### src/rtl/mips_icache_dm.sv
// Direct-mapped, one-word-per-line, read-only instruction cache.
// The CPU fetch port is on one side and a word-read memory port is on the other.
// A hit answers one cycle after the request. A miss issues one downstream read,
// waits for mem_dvalid, fills the line and forwards the word.
// Hit and miss counters saturate instead of wrapping.

// One cache line of tag and data storage. There is no reset here; the valid
// bits are kept in the top module.
module mips_icache_line #(
    parameter int TAG_W  = 26,
    parameter int DATA_W = 32
) (
    input  logic              clk,
    input  logic              we,
    input  logic [TAG_W-1:0]  wr_tag,
    input  logic [DATA_W-1:0] wr_data,
    output logic [TAG_W-1:0]  rd_tag,
    output logic [DATA_W-1:0] rd_data
);

    // Capture the tag and data when this line is the fill target.
    always_ff @(posedge clk) begin
        if (we) begin
            rd_tag  <= wr_tag;
            rd_data <= wr_data;
        end
    end

endmodule

module mips_icache_dm #(
    parameter int INDEX_BITS = 4,
    parameter int CNT_BITS   = 16
) (
    input  logic                clk,
    input  logic                rst_n,
    input  logic [31:0]         cpu_addr,
    input  logic                cpu_read_en,
    output logic [31:0]         cpu_data,
    output logic                cpu_dvalid,
    input  logic                invalidate,
    output logic [31:0]         mem_addr,
    output logic                mem_read_en,
    input  logic [31:0]         mem_data,
    input  logic                mem_dvalid,
    output logic [CNT_BITS-1:0] hit_cnt,
    output logic [CNT_BITS-1:0] miss_cnt
);

    localparam int LINES = 1 << INDEX_BITS;
    localparam int TAG_W = 30 - INDEX_BITS;

    typedef enum logic [1:0] {IDLE, FILL, RESP} state_t;

    // Byte address split into its cache fields.
    typedef struct packed {
        logic [TAG_W-1:0]      tag;
        logic [INDEX_BITS-1:0] idx;
        logic [1:0]            off;
    } addr_t;

    state_t                    state_q, state_d;
    logic [LINES-1:0]          valid_q;
    logic [31:0]               cpu_data_q, cpu_data_d;
    logic                      cpu_dvalid_q, cpu_dvalid_d;
    logic [31:0]               mem_addr_q, mem_addr_d;
    logic                      mem_read_en_q, mem_read_en_d;
    logic [CNT_BITS-1:0]       hit_cnt_q, miss_cnt_q;
    logic                      hit_inc, miss_inc;
    logic                      line_we;
    logic                      lookup_hit;

    logic [LINES-1:0][TAG_W-1:0] line_tag;
    logic [LINES-1:0][31:0]      line_data;

    addr_t req_a;
    addr_t fill_a;

    // The CPU address is used only in IDLE. During FILL, mem_addr_q holds the
    // latched address, so it is also the fill target. Byte-offset bits do not
    // select anything.
    assign req_a  = addr_t'(cpu_addr);
    assign fill_a = addr_t'(mem_addr_q);

    logic unused_off;
    assign unused_off = ^{req_a.off, fill_a.off};

    // A same-edge invalidate makes the lookup a miss, even when the line is valid.
    assign lookup_hit = valid_q[req_a.idx]
                     && (line_tag[req_a.idx] == req_a.tag)
                     && !invalidate;

    // Line storage array. Only the line selected by the latched index is written.
    for (genvar g = 0; g < LINES; g++) begin : g_line
        mips_icache_line #(
            .TAG_W (TAG_W),
            .DATA_W(32)
        ) u_line (
            .clk    (clk),
            .we     (line_we && (fill_a.idx == INDEX_BITS'(g))),
            .wr_tag (fill_a.tag),
            .wr_data(mem_data),
            .rd_tag (line_tag[g]),
            .rd_data(line_data[g])
        );
    end

    // Next-state and next-output logic. Every output comes straight from a register.
    always_comb begin
        state_d       = state_q;
        cpu_data_d    = cpu_data_q;
        cpu_dvalid_d  = 1'b0;
        mem_addr_d    = mem_addr_q;
        mem_read_en_d = mem_read_en_q;
        hit_inc       = 1'b0;
        miss_inc      = 1'b0;
        line_we       = 1'b0;
        unique case (state_q)
            IDLE: begin
                if (cpu_read_en) begin
                    if (lookup_hit) begin
                        cpu_data_d   = line_data[req_a.idx];
                        cpu_dvalid_d = 1'b1;
                        hit_inc      = 1'b1;
                        state_d      = RESP;
                    end else begin
                        mem_addr_d    = {cpu_addr[31:2], 2'b00};
                        mem_read_en_d = 1'b1;
                        miss_inc      = 1'b1;
                        state_d       = FILL;
                    end
                end
            end
            FILL: begin
                mem_read_en_d = 1'b1;
                if (mem_dvalid) begin
                    // An invalidate on this edge cancels the line write, but the
                    // word is still returned to the CPU.
                    line_we       = !invalidate;
                    cpu_data_d    = mem_data;
                    cpu_dvalid_d  = 1'b1;
                    mem_read_en_d = 1'b0;
                    state_d       = RESP;
                end
            end
            RESP: begin
                state_d = IDLE;
            end
            default: begin
                state_d       = IDLE;
                mem_read_en_d = 1'b0;
            end
        endcase
    end

    // State and registered outputs. A reset during FILL drops the request, and
    // no line is written.
    always_ff @(posedge clk or negedge rst_n) begin
        if (!rst_n) begin
            state_q       <= IDLE;
            cpu_data_q    <= '0;
            cpu_dvalid_q  <= 1'b0;
            mem_addr_q    <= '0;
            mem_read_en_q <= 1'b0;
        end else begin
            state_q       <= state_d;
            cpu_data_q    <= cpu_data_d;
            cpu_dvalid_q  <= cpu_dvalid_d;
            mem_addr_q    <= mem_addr_d;
            mem_read_en_q <= mem_read_en_d;
        end
    end

    // Valid bits. An invalidate clears every valid bit and takes priority over a fill.
    always_ff @(posedge clk or negedge rst_n) begin
        if (!rst_n) begin
            valid_q <= '0;
        end else if (invalidate) begin
            valid_q <= '0;
        end else if (line_we) begin
            valid_q[fill_a.idx] <= 1'b1;
        end
    end

    // Hit and miss counters. Each holds at its maximum value.
    always_ff @(posedge clk or negedge rst_n) begin
        if (!rst_n) begin
            hit_cnt_q  <= '0;
            miss_cnt_q <= '0;
        end else begin
            if (hit_inc && (hit_cnt_q != '1))
                hit_cnt_q <= hit_cnt_q + 1'b1;
            if (miss_inc && (miss_cnt_q != '1))
                miss_cnt_q <= miss_cnt_q + 1'b1;
        end
    end

    assign cpu_data    = cpu_data_q;
    assign cpu_dvalid  = cpu_dvalid_q;
    assign mem_addr    = mem_addr_q;
    assign mem_read_en = mem_read_en_q;
    assign hit_cnt     = hit_cnt_q;
    assign miss_cnt    = miss_cnt_q;

endmodule

### config.mk
export PLATFORM = asap7
export DESIGN_NAME = mips_icache_dm
export DESIGN_NICKNAME = d
export VERILOG_FILES = /design/src/rtl/mips_icache_dm.sv
export SDC_FILE = /design/constraint.sdc
export NUM_CORES = 1
export LEC_CHECK = 0
export ABC_AREA = 1
export BUFFER_PORTS_ARGS = -buffer_cell BUFx2_ASAP7_75t_R
export CAP_MARGIN = 10
export CORE_MARGIN = 1
export CORE_UTILIZATION = 50
export CORNER = TC
export DETAILED_ROUTE_END_ITERATION = 10
export PLACE_DENSITY = 0.68
export SETUP_SLACK_MARGIN = 30.0
export SLEW_MARGIN = 10
export SYNTH_ARGS = -nofsm -noshare
export SYNTH_HDL_FRONTEND = slang
export SYNTH_SLANG_ARGS = --single-unit
### constraint.sdc
# times in ps, capacitances in fF
create_clock -name clk -period 570 [get_ports clk]
set_input_delay 85.5 -clock clk [delete_from_list [all_inputs] [get_ports clk]]
set_output_delay 85.5 -clock clk [all_outputs]
set_load 0.5 [all_outputs]
==> results of run 1 <==
stage by stage:
| stage | std cells | power (mW) | worst slack, ps | utilization |
|---|---|---|---|---|
| 5_1_grt | 6744 | 9.05 | 81.0 | 0.526 |
| 6_report | 6744 | 8.80 | 92.8 | 0.526 |
| 2_1_floorplan | 6420 | 6.77 | 94.8 | - |
| 3_5_place_dp | 6632 | 7.20 | -10.9 | 0.509 |
| 4_1_cts | 6744 | 8.80 | 105 | 0.526 |
| 3_3_place_gp | 6632 | 7.17 | -7.60 | 0.509 |
sequential cells by signal (all words and copies together) (netlist names):
name	flops
cpu_dvalid	1
state_q	2
mem_addr	30
mem_read_en	1
miss_cnt	16
cpu_data	32
g_line.u_line.rd_data	512
valid_q	16
g_line.u_line.rd_tag	416
hit_cnt	16
synth_stat cells, drive strengths merged:
| master | instances |
|---|---|
| NOR2 | 1022 |
| TIEHI | 1 |
| NAND2 | 436 |
| AND3 | 212 |
| OA211 | 52 |
| NAND3 | 62 |
| XOR2 | 23 |
| AO21 | 1470 |
| BUF | 513 |
| AND4 | 2 |
| AOI21 | 412 |
| DFFASRHQN | 114 |
| AND2 | 143 |
| INV | 507 |
| DFFHQN | 928 |
| AOI211 | 2 |
| OAI21 | 285 |
| OR3 | 36 |
| NOR3 | 37 |
| OA21 | 44 |
| OR2 | 2 |
| AOI22 | 2 |
| TIELO | 1 |
cell type report:
class,instances,share of cell area
repair buffers,363,0.0446
tie cells,116,0.00619
inverters,507,0.0278
clock inverters,14,0.00283
flip-flops and latches,1042,0.383
well taps,366,0.0130
multi-input cells,4242,0.495
clock buffers,94,0.0279
path summary, 6_finish.rpt:
| kind | start | end | slack [ps] |
|---|---|---|---|
| setup / recovery | cpu_addr[2] | cpu_data[9] | 93 |
| hold / removal | rst_n | mem_addr[21] | 7 |
| setup reg to reg | hit_cnt[0] | hit_cnt[9] | 107 |
| hold reg to reg | valid_q[11] | valid_q[11] | 56 |
| max in group asynchronous | rst_n | hit_cnt[9] | 425 |
| min in group clk | mem_data[20] | g_line[7].u_line.rd_data[20] | 10 |
logic make-up after synthesis:
kind of cell | after synthesis | share of synthesized area
AO/OA/AOI/OAI | 2267 | 0.282
AND/OR/NAND/NOR | 1952 | 0.231
XOR/XNOR | 23 | 0.00470
flip-flops | 1042 | 0.400
other | 2 | 0.000111
buffers and inverters | 1020 | 0.0825
critical path: stages:
cell     delay (ps)
BUFx8            25
BUFx6f           33
BUFx6f           39
NOR2x1           15
OA21x2           25
INVx1            10
NAND2x1          11
NAND2x1          23
NAND3x1          28
INVx1            18
NOR2x1           15
NAND2x1          21
NOR2x1           17
NAND2x1          33
OAI21x1          33
NAND2x2          35
BUFx6f           41
NAND2x2          15
NAND2x2          11
placed cells by master (no fill, tap or decap), types with 2 or more instances in the layout:
master          n
BUFx24          3
AND4x1          2
AO21x1       1469
TIELOx1         2
INVx4           2
INVx3           7
DFFASRHQNx1   114
NOR3x1         37
BUFx10         23
BUFx2         175
NAND2x2        57
OR2x2           2
AND2x2        143
NAND3x1        62
BUFx5           2
OR3x1          36
INVx5           3
AOI211x1        2
OAI21x1       285
AOI22x1         2
NAND2x1       379
AND3x1        212
DFFHQNx1      928
BUFx4           4
BUFx4f          5
BUFx6f         83
INVx1         502
BUFx3          98
XOR2x2         23
OA211x2        52
BUFx8          12
NOR2x1       1022
TIEHIx1       114
OA21x2         44
BUFx16f        52
AOI21x1       412
metal layers:
layer | global-route usage | vias to the layer above
M2 | 0.324 | 30600
M1 | - | 20500
M6 | 0 | 0
M3 | 0.269 | 3444
M4 | 0.0267 | 279
M5 | 0.0188 | 2
M7 | 0 | -
power by group through the flow:
stage	Combinational [mW]	Clock [mW]	Sequential, mW
6_report	3.02	1.65	4.13
5_1_grt	3.16	1.71	4.17
4_1_cts	3.01	1.65	4.14
3_5_place_dp	2.99	0	4.21
3_3_place_gp	2.97	0	4.21
2_1_floorplan	2.60	0	4.17
==> metrics.txt, run 1 <==
clock power share 0.187; design area just over 800 µm²; clk_skew around 19 ps; Slew Limit Fails 0; synth warn 1; power share of the combinational group 0.343; post-synth top area cell DFFHQNx1; Antenna Violating Nets Remaining 0; Unique masters post-synth 32; # rows 146; Seq. cell area 314 µm²; maximum vdd drop 3890 µV; RSZ-0062 raised after global routing false; CTS root buf BUFx8; Die W about 42 µm; slew at the pin with the worst max-slew slack approximately 270 ps; setup TNS 0 ps; Synth Area per Inst around 0.12 µm²; # DRC 0; status finished, final reports clean; leakage ~660 nW; DR WL/cell between 2 and 3 µm; number of DRC markers in iteration 0 ~1,200; Final setup viols 0; number of global-route vias before repair between 40,000 and 50,000; Worst Path Class, Setup input port to register; Reg clk slew, reported paths between 15 and 20 ps; gr ovfl total 0; fin nets ~6,400; Register-to-Register Path Depth 15; Mapped Area about 800 µm²; routability congestion estimate between 0.5 and 0.6; synthesis-to-layout area growth 4.53%; layout cell share with drive strength beyond 1 0.125; P per Cell Area approximately 11,000 nW/µm²; first-pass GRT wire length 28,600 µm; M4 wire len between 2000 and 2500 µm; Yosys top cell area share 0.345; worst-skew pair later-pin latency 120 ps; TritonCTS clock tree done; Tot GR Track Use 0.131; H-tree lvl count 2; Fin. Hold Viols 0; Post-CTS Resized 0; max_cap viols 0; total die area around 1700 µm²; Die H ~42 µm; Syn Inst Count between 6,000 and 7,000; Worst Path Max Fanout 23; io pins ~170; area of the multi-input gates roughly 410 µm²; Antenna Cells 0; first drt pass iteration count 6; CTS hold repair buffers 4; Tightest Hold Check Type input port to async pin; Placeable Area about 1600 µm²; Seq cells post-synth between 1,000 and 1,500; Seq/Total Area, Yosys 0.400; f_max roughly 2100 MHz; crit path launch type input port; worst path arrival time roughly 570 ps; post-layout min period ~480 ps; Critical Path RT 658 ps; DP HPWL 11,900 µm; top post-synthesis cells by area DFFHQNx1, AO21x1, NOR2x1; kind of end point of the critical path register; M3 WL post-DR about 9400 µm; Layout fillers 7,901; Rel. slew slack 0.161; Via density slightly above 8; largest net degree at the start of global routing around 150; Hold Slack between 6 and 7 ps; internal power 5.90 mW; CTS Buf Count 57; Port Buf Inserts ~160; final wirelength 19,600 µm; clk sinks around 1,000; CTS Buffer Depth 3; setup bufs post-CTS 0; Initial Util 0.503; M2 Routed Length roughly 7400 µm; via count between 50,000 and 60,000; switching power approximately 2.9 mW; Placed Instance Area 795 µm²; period utilization 0.837; sequential share of power 0.470; Sw Ratio 0.330
No activity file was read; power rests on OpenSTA's default activity.
==> inputs of run 2 (changes only) <==
Clock period 570 ps to 500 ps, I/O delays scaled along.
==> run 2 against run 1 <==
Compared with the run above:
- clock skew fell by 3.1 ps
- routed wire length increased by 1.3%
- utilization increased by 1.5 points
- hold slack better by 3.1 ps
- non-clock buffer count grew 227
- cell area rose by 2.8%
- combinational power up 17%
- power increased by 16%
==> metrics.txt, run 2 (same netlist as run 1, synthesis figures left out) <==
status finished, final reports clean; Final setup viols 0 (unchanged); first drt pass iteration count 4 (-2); Fin. Hold Viols 0 (unchanged); Seq. cell area 314 µm² (unchanged); Initial Util 0.503 (unchanged); Via density 7.98 (-1.9%); routability congestion estimate 0.589 (+0.86%); highest routed metal layer M6; final wirelength 19,800 µm (+1.3%); # rows 146 (unchanged); maximum vdd drop 4730 µV (+22%); crit path launch type input port; Reg clk slew, reported paths 18 ps (about the same); most frequent cells in the layout AO21x1, NOR2x1, DFFHQNx1; Layout fillers 7,921 (+0.25%); Largest Register g_line.u_line.rd_data; # DRC 0 (unchanged); Tightest Hold Check Type input port to register; Tot GR Track Use 0.134 (+0.00222); setup TNS 0 ps (unchanged); clk_skew 16.2 ps (-3.13 ps); DP HPWL 12,600 µm (+5.3%); Rel. slew slack 0.00915 (-0.152); RSZ-0062 raised after global routing false; commonest non-fill, non-tap cell in the layout AO21x1; DR WL/cell 2.84 µm (-2.0%); Die W 41.6 µm (unchanged); Antenna Cells 0 (unchanged); Slew Limit Fails 0 (unchanged); kind of end point of the critical path register; Worst Path Max Fanout 41 (+78%); worst path arrival time 539 ps (-26 ps); slew at the pin with the worst max-slew slack 317 ps (+48.7 ps); largest net degree at the start of global routing 163 (+11%); via count 55,600 (+1.3%); synthesis-to-layout area growth 7.49%; leakage 696 nW (+5.3%); gr ovfl total 0 (unchanged); layout cell share with drive strength beyond 1 0.155 (+0.0300); max reg flops 512 (unchanged); dpl cells 6,824 (+2.9%); CTS root buf BUFx8; number of global-route vias before repair 48,300 (+2.0%); Port Buf Inserts 162 (unchanged); CTS Buffer Depth 3 (unchanged); M3 WL post-DR 9530 µm (+0.95%); io pins 167 (unchanged); Placeable Area 1560 µm² (unchanged); period utilization 0.906; post-layout min period roughly 450 ps; total die area 1730 µm² (unchanged); f_max ~2200 MHz; first-pass GRT wire length 29,100 µm (+2.0%); area of the multi-input gates 406 µm² (about the same); Die H 41.6 µm (unchanged); M4 wire len 2380 µm (+2.4%); worst-skew pair later-pin latency 117 ps (-4 ps); P per Cell Area 12,100 nW/µm² (+12%); clk sinks 1,042 (unchanged); Critical Path RT 587 ps (-71 ps); Layout Cells excl Fill 6,968 (+3.3%); max_cap viols 0 (unchanged); Antenna Violating Nets Remaining 0 (unchanged); M2 Routed Length 7550 µm (+1.7%); TritonCTS clock tree done; number of DRC markers in iteration 0 1,334 (+15%); Hold Slack 10.1 ps (+3.13 ps); fin nets 6,624 (+3.5%); H-tree lvl count 2 (unchanged); Worst Path Class, Setup input port to register; CTS Buf Count 56 (-1.8%)
[run 2: cell types whose count changed in the layout (fill, tap and decap cells not counted), sizes merged]
cell / change
INV: +3
BUF: +221
[run 2: critical path: stages]
cell and delay [ps]:
BUFx8 28, CKINVDCx14 30, BUFx6f 40, AOI21x1 15
AOI21x1 15, NAND2x1 21, INVx1 14, NOR2x1 18
OAI21x1 26, NAND2x1 15, NOR2x1 13, NAND2x1 11
NOR2x1 12, NAND2x1 23, OAI21x1 33, BUFx3 42
BUFx3 39, NOR3x1 18, NOR2x1 15
[run 2: per-layer routing]
metal  global-route usage  vias up
M4                 0.0278      294
M7                      0        -
M5                 0.0173        6
M1                      -    21000
M6                      0        0
M2                  0.332    30700
M3                  0.273     3561
[run 2: path summary, 6_finish.rpt]
path / depth (start not counted) / endpoint / start / slack (ps)
max in group asynchronous: 4 / cpu_data[23] / rst_n / 355
min in group asynchronous: 3 / mem_addr[29] / rst_n / 13
worst min register to register: 1 / valid_q[7] / valid_q[7] / 56
worst max-delay path: 19 / miss_cnt[9] / cpu_addr[2] / 47
worst min-delay path: 2 / g_line[15].u_line.rd_data[28] / mem_data[28] / 10
worst max register to register: 16 / miss_cnt[4] / g_line[9].u_line.rd_tag[9] / 55
[run 2: timing repair]
action	in CTS	in global routing
hold endpoints to repair	310	0
setup endpoints to repair	0	10
resized for setup	0	2
hold buffers	36	0
setup buffers	0	2
[run 2: area by class of cell]
cell class | count | area share
tie cells | 116 | 0.00602
clock inverters | 17 | 0.00271
flip-flops and latches | 1042 | 0.372
well taps | 366 | 0.0127
repair buffers | 590 | 0.0702
clock buffers | 88 | 0.0277
multi-input cells | 4242 | 0.482
inverters | 507 | 0.0270
[run 2: power breakdown]
part	leakage (nW)	switching [mW]	internal, mW	total (mW)
Sequential	224	0.604	4.11	4.71
Combinational	433	1.83	1.71	3.54
Clock	38.4	0.908	1.00	1.91
Total	696	3.34	6.83	10.2
[run 2: stage by stage]
step | util | setup WS (ps) | power (mW) | instance area, µm²
4_1_cts | 0.540 | 32.1 | 10.2 | 843
3_3_place_gp | 0.522 | -42.0 | 8.28 | 814
3_5_place_dp | 0.522 | -44.4 | 8.31 | 814
2_1_floorplan | - | 35.3 | 7.72 | 790
5_1_grt | 0.541 | 41.1 | 10.5 | 843
6_report | 0.541 | 47.1 | 10.2 | 843
==> inputs of run 3 (changes only) <==
Settings changed: ABC_AREA 1 to 0, PLACE_DENSITY 0.68 to 0.69, RECOVER_POWER set to 25.
==> run 3 against run 2 <==
Compared with the run above:
- cell area shrank 8.1%
- first-iteration DRC count grew 8.5%
- die area shrank 6.9%
- worst setup slack lost 15 ps
- clock skew shrank 0.53 ps
- register-to-register slack lost 24 ps
- critical path depth shrank 7
- sequential power is essentially flat
- routed wire length shrank 9.1%
- global-route usage shrank 0.39 points
- combinational power shrank 7.9%
- critical endpoint is now mem_addr[23]
- largest cell class unchanged
==> metrics.txt, run 3 <==
status finished, final reports clean; post-synth top area cell DFFHQNx1; P per Cell Area 12,800 nW/µm² (+6.0%); number of global-route vias before repair 45,600 (-5.6%); CTS Buffer Depth 3 (unchanged); Final setup viols 0 (unchanged); Unique masters post-synth 49 (+53%); switching power 2.95 mW (-12%); Post-synth top flop DFFHQNx1; Final Util 0.539 (-0.00171); Sw Ratio 0.298 (-0.0308); Placed Instance Area 746 µm² (-8.4%); worst path arrival time 568 ps (+28 ps); most frequent cells after synthesis DFFHQNx1, AO21x1, NAND2x1, INVx1, BUFx2; clk_skew 15.7 ps (-0.530 ps); max_cap viols 0 (unchanged); final wirelength 18,000 µm (-9.1%); Via density 8.34 (+4.5%); maximum vdd drop 7770 µV (+64%); Largest Register g_line.u_line.rd_data; top post-synthesis cells by area DFFHQNx1, AO21x1, NAND2x1; Die H 40.1 µm (-3.5%); Layout fillers 7,368 (-7.0%); Worst R2R Start g_line[9].u_line.rd_tag[2]; leakage 696 nW (about the same); Tot GR Track Use 0.130 (-0.00395); Syn Inst Count 5,744 (-8.9%); total die area 1610 µm² (-6.9%); via count 52,400 (-5.7%); Reg clk slew, reported paths 23 ps (+5 ps); H-tree lvl count 2 (unchanged); f_max 2140 MHz (-3.3%); commonest non-fill, non-tap cell in the layout DFFHQNx1; layout cell share with drive strength beyond 1 0.279 (+0.124); Rel. slew slack 0.0294 (+0.0202); design area 775 µm² (-8.1%); area of the multi-input gates 353 µm² (-13%); first-pass GRT wire length 26,600 µm (-8.7%); gr ovfl total 0 (unchanged); slew at the pin with the worst max-slew slack 311 ps (-6.47 ps); period utilization 0.937 (+0.0309); # DRC 0 (unchanged); Antenna Violating Nets Remaining 0 (unchanged); number of DRC markers in iteration 0 1,448 (+8.5%); Seq/Total Area, Yosys 0.431 (+0.0315); clock power share 0.193 (+0.005); clk sinks 1,042 (unchanged); Tightest Hold Check Type input port to register; Worst Path Max Fanout 12 (-71%); crit path launch type register; sequential share of power 0.478 (+0.014); routability congestion estimate 0.574 (-2.5%); Yosys top cell area share 0.372 (+0.0271); Initial Util 0.506 (+0.00262); Fin. Hold Viols 0 (unchanged); HP Start mem_data[6]; io pins 167 (unchanged); internal power 6.96 mW (+1.9%); TritonCTS clock tree done; synthesis-to-layout area growth 6.59%; dpl cells 6,129 (-10%); Placeable Area 1440 µm² (-7.8%); DR WL/cell 2.87 µm (+0.77%); largest net degree at the start of global routing 138 (-15%); most frequent cells in the layout DFFHQNx1, AO21x1, NAND2x1; first drt pass iteration count 4 (unchanged); fin nets 5,957 (-10%); worst-skew pair later-pin latency 115 ps (-2 ps); Layout Cells excl Fill 6,284 (-9.8%); count leader, synth DFFHQNx1; max reg flops 512 (unchanged); RSZ-0062 raised after global routing true; post-layout min period 468 ps (+15.5 ps); Seq. cell area 314 µm² (unchanged); Seq cells post-synth 1,042 (unchanged); Synth Area per Inst 0.127 µm² (+1.8%); CTS root buf BUFx8; # rows 140 (-4.1%); Slew Limit Fails 0 (unchanged); Critical Path RT 599 ps (+13 ps); fraction of registers with async set or reset after synthesis 0.109 (unchanged); CTS Buf Count 55 (-1.8%); kind of end point of the critical path register; synth warn 1 (unchanged); Port Buf Inserts 162 (unchanged); DP HPWL 10,700 µm (-15%); Die W 40.1 µm (-3.5%); Worst Path Class, Setup register to register; Mapped Area 727 µm² (-7.3%); power share of the combinational group 0.329 (-0.020); Setup crit start g_line[9].u_line.rd_tag[2]; Antenna Cells 0 (unchanged)
==> run 3: cell types whose count changed after synthesis, sizes merged, moves of 150 or more <==
| cell | change |
|---|---|
| OA211 | +335 |
| OR3 | +150 |
| NOR2 | -701 |
| NAND2 | +256 |
| AO21 | -655 |
| OAI21 | -161 |
| OA21 | +433 |
| AOI21 | -391 |
==> run 3: kinds of logic after synthesis <==
| kind of cell | count (synthesis) | share of synthesized area |
|---|---|---|
| buf+inv | 1040 | 0.0842 |
| compound gates | 1896 | 0.265 |
| flops | 1042 | 0.431 |
| xor+xnor | 34 | 0.00762 |
| simple gates | 1730 | 0.212 |
| other cells | 2 | 0.000120 |
==> run 3: power groups by stage <==
stage	logic (mW)	registers (mW)	clock network (mW)
final	3.26	4.74	1.91
after global routing	3.42	4.78	1.98
after CTS	3.25	4.74	1.91
after detailed placement	3.22	4.84	0
after global placement	3.20	4.83	0
after floorplan	2.80	4.78	0
==> run 3: timing repair <==
item,4_1_cts,5_1_grt
hold buffers,43,0
setup buffers,3,7
hold endpoints to repair,95,0
resized for setup,1,8
endpoints found under the setup margin,9,63
pin swaps,0,5
==> run 3: metrics by stage <==
| stage | power [mW] | setup slack, ps | setup TNS [ps] | hold slack (ps) |
|---|---|---|---|---|
| after global routing | 10.2 | 19.7 | 0 | 0.666 |
| after floorplan | 7.58 | 19.9 | 0 | 53.6 |
| after detailed placement | 8.06 | -48.0 | -3750 | 55.2 |
| final | 9.91 | 31.6 | 0 | 8.40 |
| after global placement | 8.03 | -44.3 | -3476 | 55.1 |
| after CTS | 9.90 | 31.0 | 0 | 0.0879 |
==> run 3: per-layer routing <==
metal	GRT usage	share of wire	wire (µm)
M2	0.321	0.38	6790
M3	0.268	0.49	8800
M4	0.0228	0.11	2050
M5	0.0189	0.020	355
M6	0	0.00078	14
M7	0	0	0
==> run 3: final timing paths <==
| check | endpoint | slack, ps | cells past startpoint |
|---|---|---|---|
| worst max-delay path | mem_addr[23] | 32 | 12 |
| worst min-delay path | g_line[15].u_line.rd_data[6] | 8 | 2 |
| worst max register to register | mem_addr[23] | 32 | 12 |
| worst min register to register | g_line[13].u_line.rd_tag[13] | 55 | 1 |
| max in group asynchronous | cpu_data[20] | 336 | 5 |
| min in group asynchronous | valid_q[9] | 22 | 4 |
==> run 3: critical path: stages (launching register included) <==
cell and delay [ps]:
DFFHQNx1 62, NAND2x1 11, OA211x2 45, OA211x2 34, OR4x1 35, AO211x2 24
OR5x1 46, OR5x1 55, OR3x2 45, BUFx6f 26, BUFx6f 25, AND3x1 17
AO21x1 22
==> run 3: layout make-up <==
| class | count | area share |
|---|---|---|
| timing repair buffer | 488 | 0.0577 |
| tap | 351 | 0.0132 |
| tie | 116 | 0.00654 |
| sequential | 1042 | 0.405 |
| clock buffer | 83 | 0.0299 |
| inverter | 525 | 0.0298 |
| multi-input combinational | 3660 | 0.455 |
| clock inverter | 19 | 0.00350 |
